File: config.mk
export PLATFORM = ihp-sg13g2
export DESIGN_NAME = i2c_loader
export DESIGN_NICKNAME = d
export VERILOG_FILES = /design/src/rtl/i2c_loader.sv
export SDC_FILE = /design/constraint.sdc
export NUM_CORES = 1
export LEC_CHECK = 0
export BUFFER_PORTS_ARGS = -buffer_cell sg13g2_buf_2
export CAP_MARGIN = 30
export CORE_ASPECT_RATIO = 1.5
export CORE_MARGIN = 35
export CORE_UTILIZATION = 45
export DETAILED_ROUTE_END_ITERATION = 7
export GPL_TIMING_DRIVEN = 0
export PLACE_DENSITY = 0.74
export SETUP_SLACK_MARGIN = 0.02
export SLEW_MARGIN = 20
export SYNTH_ARGS = -nofsm -noshare
export SYNTH_HDL_FRONTEND = slang
export SYNTH_SLANG_ARGS = --single-unit
File: constraint.sdc
create_clock -name clk -period 1.17 [get_ports clk]
set_clock_uncertainty 0.15 [all_clocks]
set_input_delay 0.234 -clock clk [delete_from_list [all_inputs] [get_ports clk]]
set_output_delay 0.234 -clock clk [all_outputs]
set_load 0.02 [all_outputs]
File: src/rtl/i2c_loader.sv
// Arbitrates the single memory port between the CPU and an I2C-driven firmware loader,
// and turns halt/reset/execute command pulses into a held CPU reset and a memory gate.
module i2c_loader #(
  parameter int AW          = 16,
  parameter int RST_CYCLES  = 16,
  parameter bit BOOT_HALTED = 1'b1
) (
  input  logic          clk,
  input  logic          reset,
  input  logic          cmd_halt,
  input  logic          cmd_reset,
  input  logic          cmd_execute,
  input  logic          wr_stb,
  input  logic [7:0]    wr_data,
  output logic [7:0]    status,
  output logic          cpu_rst,
  input  logic          cpu_mem_valid,
  input  logic          cpu_mem_we,
  input  logic [AW-1:0] cpu_mem_addr,
  input  logic [7:0]    cpu_mem_wdata,
  output logic          cpu_mem_ready,
  output logic [7:0]    cpu_mem_rdata,
  output logic          mem_valid,
  output logic          mem_we,
  output logic [AW-1:0] mem_addr,
  output logic [7:0]    mem_wdata,
  input  logic          mem_ready,
  input  logic [7:0]    mem_rdata
);

  localparam int CW = $clog2(RST_CYCLES + 1);

  typedef enum logic [2:0] {
    RUN,
    DRAIN,
    HALT,
    WRITE,
    RST
  } state_t;

  state_t        state_q, state_d;
  logic [CW-1:0] cnt_q, cnt_d;
  logic [AW-1:0] ptr_q, ptr_d;
  logic [1:0]    idx_q, idx_d;
  logic          ovr_q, ovr_d;
  logic [7:0]    data_q, data_d;
  logic [7:0]    status_q, status_d;

  always_ff @(posedge clk) begin
    if (reset) begin
      state_q  <= BOOT_HALTED ? HALT : RST;
      cnt_q    <= CW'(RST_CYCLES);
      ptr_q    <= '0;
      idx_q    <= 2'd0;
      ovr_q    <= 1'b0;
      data_q   <= 8'h00;
      status_q <= 8'h20;
    end else begin
      state_q  <= state_d;
      cnt_q    <= cnt_d;
      ptr_q    <= ptr_d;
      idx_q    <= idx_d;
      ovr_q    <= ovr_d;
      data_q   <= data_d;
      status_q <= status_d;
    end
  end

  always_comb begin
    state_d = state_q;
    cnt_d   = cnt_q;
    ptr_d   = ptr_q;
    idx_d   = idx_q;
    ovr_d   = ovr_q;
    data_d  = data_q;

    case (state_q)
      RUN: begin
        if (cmd_halt) begin
          state_d = DRAIN;
        end else if (cmd_reset || cmd_execute) begin
          state_d = RST;
          cnt_d   = CW'(RST_CYCLES);
        end
      end
      DRAIN: begin
        // Never cut a CPU transfer mid-handshake.
        if (!(cpu_mem_valid && !mem_ready)) begin
          state_d = HALT;
        end
      end
      HALT: begin
        if (cmd_halt) begin
          idx_d = 2'd0;
          ovr_d = 1'b0;
        end else if (cmd_reset || cmd_execute) begin
          state_d = RST;
          cnt_d   = CW'(RST_CYCLES);
          idx_d   = 2'd0;
        end else if (wr_stb) begin
          case (idx_q)
            2'd0:    ptr_d[AW-1:8] = (AW-8)'(wr_data);
            2'd1:    ptr_d[7:0]    = wr_data;
            default: begin
              data_d  = wr_data;
              state_d = WRITE;
            end
          endcase
          if (idx_q != 2'd2) begin
            idx_d = idx_q + 2'd1;
          end
        end
      end
      WRITE: begin
        if (wr_stb) begin
          ovr_d = 1'b1;
        end
        if (mem_ready) begin
          ptr_d   = ptr_q + AW'(1);
          state_d = HALT;
        end
      end
      RST: begin
        if (cnt_q <= CW'(1)) begin
          state_d = RUN;
        end else begin
          cnt_d = cnt_q - CW'(1);
        end
      end
      default: state_d = HALT;
    endcase

    status_d = {(state_q == HALT) || (state_q == WRITE), state_q == WRITE,
                state_q == RST, ovr_q, 4'b0000};
  end

  always_comb begin
    mem_valid     = 1'b0;
    mem_we        = 1'b0;
    mem_addr      = '0;
    mem_wdata     = 8'h00;
    cpu_mem_ready = 1'b0;
    cpu_mem_rdata = mem_rdata;
    cpu_rst       = reset || (state_q == RST);
    status        = reset ? 8'h20 : status_q;

    if (!reset) begin
      case (state_q)
        RUN, DRAIN: begin
          mem_valid     = cpu_mem_valid;
          mem_we        = cpu_mem_we;
          mem_addr      = cpu_mem_addr;
          mem_wdata     = cpu_mem_wdata;
          cpu_mem_ready = mem_ready;
        end
        WRITE: begin
          mem_valid = 1'b1;
          mem_we    = 1'b1;
          mem_addr  = ptr_q;
          mem_wdata = data_q;
        end
        default: ;
      endcase
    end
  end

endmodule

==> results.tsv, run 1 <==
metric	value	unit
Worst-path clk slew	0.04	ns
Core Rows	32	
Detailed Routing Iterations Pass 1	5	
critical path launch point type	flop	
count leader, synth	a21oi_1	
post-synth top area share	0.398	
non-filler cells, final	564	
failing checks	setup timing	
maximum clock insertion buffer count	2	
n_diodes	0	
number of global-route vias before repair	3034	
fin crit period	1.68	ns
Port Buffers	80	
Pleak	0.220	uW
starting density of the core	0.473	
power density over the cells	418	nW/um2
Max Freq	596	MHz
initial antenna violation count	0	
WL/cell	32.0	um
die area	30300	um2
outcome	finished with violations	
Core Util, Final	0.779	
register area	1920	um2
Synth Area per Inst	13.3	um2
Vias/cell	6.29	
Yosys top cell by area	dfrbpq_1	
register bit total from synthesis	39	
global route hottest layer	Metal2	
Metal3 usage	0.0925	
io pins	93	
placed wire-length estimate	11.7	mm
Clock H-tree levels	3	
Critical Path RT	0.79	ns
VDD IR-drop max	0.00604	V
Final Wtd Congestion	0.533	
tap cells	0	
CTS sink cnt	39	
Synth top cells by count	a21oi_1 (40), dfrbpq_1 (39), o21ai_1 (35)	
DP Cell Count	500	
vias	3549	
CTS buffer count	9	
CTS tree	built	
max-fanout violation count	0	
Core Area	10200	um2
top_reg_cell synth	dfrbpq_1	
CTS root buf	buf_4	
Crit Path Max Fanout	8	
Slew @ Worst Pin	0.316	ns
Metal4 Resource Use GR	0.00619	
DRC	0	
Hold Fails Final Rpt	0	
largest cells by area after synthesis	dfrbpq_1 (40%), a21oi_1 (7.6%), o21ai_1 (6.6%)	
final period utilization	1.43	
Clk Latency, worst-skew pair	0.24	ns
final setup fails	53	
Hold Path Class	in2reg	
routed wire length	18.1	mm
All-Layer GR Usage	0.0680	
Area Growth Syn to Fin	64.7	%
multi-input logic area	2630	um2
sequential fraction of the synthesis area	0.398	
GRT overflow	0	
Die Y	197	um
number of distinct library cells after synthesis	30	
post-route setup slack	-0.508	ns
first-pass GRT wire length	22.9	mm
drt first-iter violations	329	
pins over their slew limit	0	
post-route ant nets	0	
Die X	154	um
Setup CP Type	reg2out	
RSZ-0062 raised after global routing	yes	
Syn Inst Count	362	
final-layout fill cell count	426	
layout net count	609	
yosys warns	1	
Final Power	3310	uW
largest net degree at the start of global routing	9	
Metal2 Use GR	0.183	
Max-Cap Viols	0	
WP data arrival	1.29	ns
share of cells above drive strength 1	0.392	
relative slew slack	0.874	
synthesized area	4810	um2
crit end category	output pin	
[metal layers]
metal / routed length [um] / vias up
Metal5: 38 / -
Metal4: 2390 / 4
Metal3: 6470 / 301
Metal2: 9160 / 1623
Metal1: - / 1621
[power by group]
part	switching (uW)	internal [uW]	total, uW
clock	339	333	672
sequential	26.8	1850	1870
combinational	355	407	762
[final cells by class]
class,instances,share of cell area
plain buffers,32,0.0637
clock buffers,14,0.0211
clock inverters,1,0.000687
inverters,31,0.0266
multi-input cells,256,0.333
flip-flops and latches,39,0.243
tie cells,43,0.0394
repair buffers,148,0.273
[placed cells by master, fill, tap and decap left out, types with 15 or more instances in the layout]
cell type and instances:
o21ai_1 35, dfrbpq_1 33, buf_16 15, nand2_1 29, tiehi 39, buf_1 53, buf_2 76, inv_2 23
nor2_1 20, a22oi_1 25, buf_8 39, a21oi_1 32, nor3_2 15
[final timing paths]
path / startpoint / slack (ns) / depth (start not counted) / endpoint
max: state_q[1] / -0.51 / 9 / mem_wdata[5]
min: wr_data[2] / 0.03 / 3 / data_q[2]
max reg2reg: state_q[1] / -0.44 / 12 / ptr_q[5]
min reg2reg: ovr_q / 0.15 / 1 / status_q[4]
[sequential cells by signal (all words and copies together), names as in the netlist]
signal and count:
state_q 3, data_q 8, ptr_q 16, status_q 4
idx_q 2, cnt_q 5, ovr_q 1
[cells by family after synthesis]
group                     after synthesis  synth area share
other                                   2           0.00302
and+or+nand+nor                       148             0.276
buffers and inverters                  65             0.103
DFF                                    39             0.398
xor gates and xnor gates                3           0.00906
AOI/OAI and AO/OA                     105             0.212
[worst max-delay path: stages (launching register included)]
cell and delay [ns]:
dfrbpq_2 0.20, buf_8 0.08, buf_16 0.07, nand2b_2 0.07, nor3_2 0.19, buf_2 0.15, buf_8 0.09, a22oi_1 0.09
inv_2 0.05, buf_8 0.08
[repair_timing]
| item | 4_1_cts | 5_1_grt |
|---|---|---|
| resized for setup | 113 | 46 |
| setup buffers | 43 | 18 |
| hold buffers | 0 | 0 |
| cloned | 0 | 0 |
| setup endpoints to repair | 65 | 66 |
| pin swaps | 29 | 33 |
[metrics by stage]
step                      setup WS (ns)  setup TNS, ns  hold WS (ns)  instance area, um2
final                            -0.508         -18.58        0.0252                7920
after global routing             -0.572         -21.77       0.00756                7920
after CTS                        -0.436         -14.42        0.0226                7470
after detailed placement         -0.678         -25.72         0.138                6030
after global placement           -0.422         -12.61         0.133                5900
after floorplan                0.000468              0         0.117                5180
Power figures use the tool's default switching activity.
==> run 2: changes to the inputs <==
Settings changed: ABC_AREA set to 1, CORE_MARGIN 35 to 17.
==> run 2 against run 1 <==
  * The flow still finishes with violations (setup timing)
  * Die area down 40%
  * Routed wire length down 2.1%
  * Final cell count up 9.8%
  * Critical path type is now reg2reg
  * Largest cell class unchanged
==> results.tsv, run 2 <==
metric	value	unit	change
CTS tree	built		
Detailed Routing Iterations Pass 1	5		unchanged
Syn Inst Count	356		-1.7%
final period utilization	1.48		+0.0491
Hold Path Class	in2reg		
Worst-path clk slew	0.05	ns	about the same
Setup CP Type	reg2reg		
multi-input logic area	2490	um2	-5.4%
Clk Latency, worst-skew pair	0.24	ns	about the same
critical path launch point type	flop		
Final Wtd Congestion	0.520		-2.5%
multiplexer area fraction after synthesis	0		unchanged
crit path cell chain	inv_2 > nor3_2 > nand3_1 > nor3_2 > nand3_1 > nor3_2 > nand3_1 > buf_4 > nand2_2 > nand3_1 > nor2b_2		
vias	3735		+5.2%
Vias/cell	6.03		-4.1%
Worst Path Buf+Inv	2		-4
Largest Register	ptr_q		
Crit Path Max Fanout	4		-4
CTS buffer count	9		unchanged
largest cells by area after synthesis	dfrbpq_1 (42%), nor2_1 (11%), o21ai_1 (6.8%)		
register bit total from synthesis	39		unchanged
xor and xnor fraction of the mapped netlist area	0.00319		-0.00587
Top Metal Used	Metal4		
routed wire length	17.7	mm	-2.1%
first-pass GRT wire length	21.5	mm	-6.1%
initial antenna violation count	0		unchanged
drt first-iter violations	363		+10%
Pleak	0.195	uW	-11%
Synth top cells by count	nor2_1 (66), inv_1 (48), dfrbpq_1 (39)		
power density over the cells	573	nW/um2	+37%
Hold WS	0.0566	ns	+0.0313 ns
post-route setup slack	-0.566	ns	-0.0575 ns
largest net degree at the start of global routing	9		unchanged
Metal3 routed WL	5.87	mm	-9.3%
tap cells	0		unchanged
Slew @ Worst Pin	0.299	ns	-0.0176 ns
CTS sink cnt	39		unchanged
synthesized area	4550	um2	-5.3%
Yosys top cell by area	dfrbpq_1		
starting density of the core	0.461		-0.0120
largest family of logic cells by synthesized area	simple AND/OR/NAND/NOR gates		
most frequent cells in the layout	buf_1 (99), buf_2 (89), nor2_2 (45), tiehi (39), o21ai_1 (34)		
post-route ant nets	0		unchanged
failing checks	setup timing		
wl on Metal2	9.38	mm	+2.3%
Area Growth Syn to Fin	80.6	%	
share of cells above drive strength 1	0.417		+0.0250
max reg flops	16		unchanged
sequential fraction of the synthesis area	0.420		+0.0224
Max Freq	576	MHz	-3.3%
WL Metal4	2.43	mm	+1.8%
relative slew slack	0.881		+0.00702
die area	18200	um2	-40%
max-fanout violation count	0		unchanged
layout net count	664		+9.0%
CP dominant cell by count	nand3_1		
design area	8220	um2	+3.8%
Core Util, Final	0.833		+0.0534
number of global-route vias before repair	3181		+4.8%
post-synthesis compound-gate area fraction	0.216		+0.00473
crit end category	flop		
post-synth top area share	0.420		+0.0224
RSZ-0062 raised after global routing	yes		
WL/cell	28.5	um	-11%
CTS root buf	buf_4		
n_diodes	0		unchanged
register area	1920	um2	unchanged
final-layout fill cell count	354		-17%
top_reg_cell synth	dfrbpq_1		
Core Rows	32		unchanged
count leader, synth	nor2_1		
Die X	116	um	-25%
number of distinct library cells after synthesis	27		-10%
r2r setup slk	-0.57	ns	-0.13 ns
DP Area	5980	um2	-0.78%
Port Buffers	79		-1.3%
Core Area	9870	um2	-2.9%
final setup fails	65		+23%
Max-Cap Viols	0		unchanged
fin crit period	1.74	ns	+0.0575 ns
placed wire-length estimate	9.43	mm	-19%
biggest regs	ptr_q (16), data_q (8), cnt_q (5)		
crit-path max cell delay	0.22	ns	+0.02 ns
GRT overflow	0		unchanged
DRC	0		unchanged
WP data arrival	1.71	ns	+0.42 ns
Simple-Gate Fraction of Synth Area	0.256		-0.0196
io pins	93		unchanged
yosys warns	1		unchanged
delay-heaviest family, CP	simple AND/OR/NAND/NOR gates		
outcome	finished with violations		
VDD IR-drop max	0.00688	V	+14%
pins over their slew limit	0		unchanged
maximum clock insertion buffer count	2		unchanged
All-Layer GR Usage	0.107		+0.0394
Hold Fails Final Rpt	0		unchanged
Clock H-tree levels	3		unchanged
Critical-path top delay cell	dfrbpq_2		
Synth Area per Inst	12.8	um2	-3.7%
Critical Path RT	1.14	ns	+0.35 ns
commonest non-fill, non-tap cell in the layout	buf_1		
Die Y	157	um	-20%
==> run 2: logic make-up (layout without fill, tap and decap cells) <==
logic type,count (synthesis),in the layout
and+or+nand+nor,140,140
AOI/OAI and AO/OA,99,99
buffers and inverters,75,297
DFF,39,39
other,2,43
xor gates and xnor gates,1,1
==> run 2: final timing paths <==
path                                start         to  cells past startpoint
worst max-delay path             ptr_q[2]  ptr_q[14]                     11
worst max register to register   ptr_q[2]  ptr_q[14]                     11
worst min-delay path                reset   idx_q[0]                      3
worst min register to register  data_q[3]  data_q[3]                      2
==> run 2: metrics by stage <==
stage	instances	power, uW	setup TNS (ns)	worst slack [ns]
global placement	476	3030	-14.82	-0.671
global route	619	4880	-28.92	-0.675
floorplan	397	2770	-5.05	-0.446
finish	619	4710	-24.55	-0.566
CTS	579	4170	-19.16	-0.460
detailed placement	493	3080	-30.39	-0.818
==> run 2: layer usage <==
layer   global-route usage  vias up
Metal1                   -     1690
Metal4              0.0144        0
Metal5                   0        -
Metal3               0.124      349
Metal2               0.326     1696
==> run 2: tightest hold or removal path, delay by kind of cell <==
family	cells	cell delay [ns]
buffers and inverters	1	0.05
AO/OA/AOI/OAI	2	0.12
==> run 2: layout make-up <==
class,instances,area share
Timing Repair Buffer,207,0.308
Clock buffer,14,0.0203
Inverter,48,0.0411
Multi-Input combinational cell,240,0.303
Clock inverter,1,0.000662
Buffer,27,0.0550
Sequential cell,39,0.234
Tie cell,43,0.0380
==> run 2: what timing repair did <==
item                                    CTS  global route
resized for setup                        89            91
hold buffers                              0             0
setup buffers                            73            55
pin swaps                                32            45
endpoints found under the setup margin   60            68
==> run 2: power breakdown <==
part	total [uW]	internal, uW	switching (uW)
Clock	705	333	371
Combinational	1900	958	941
Sequential	2100	2010	92.4
Total	4710	3300	1400
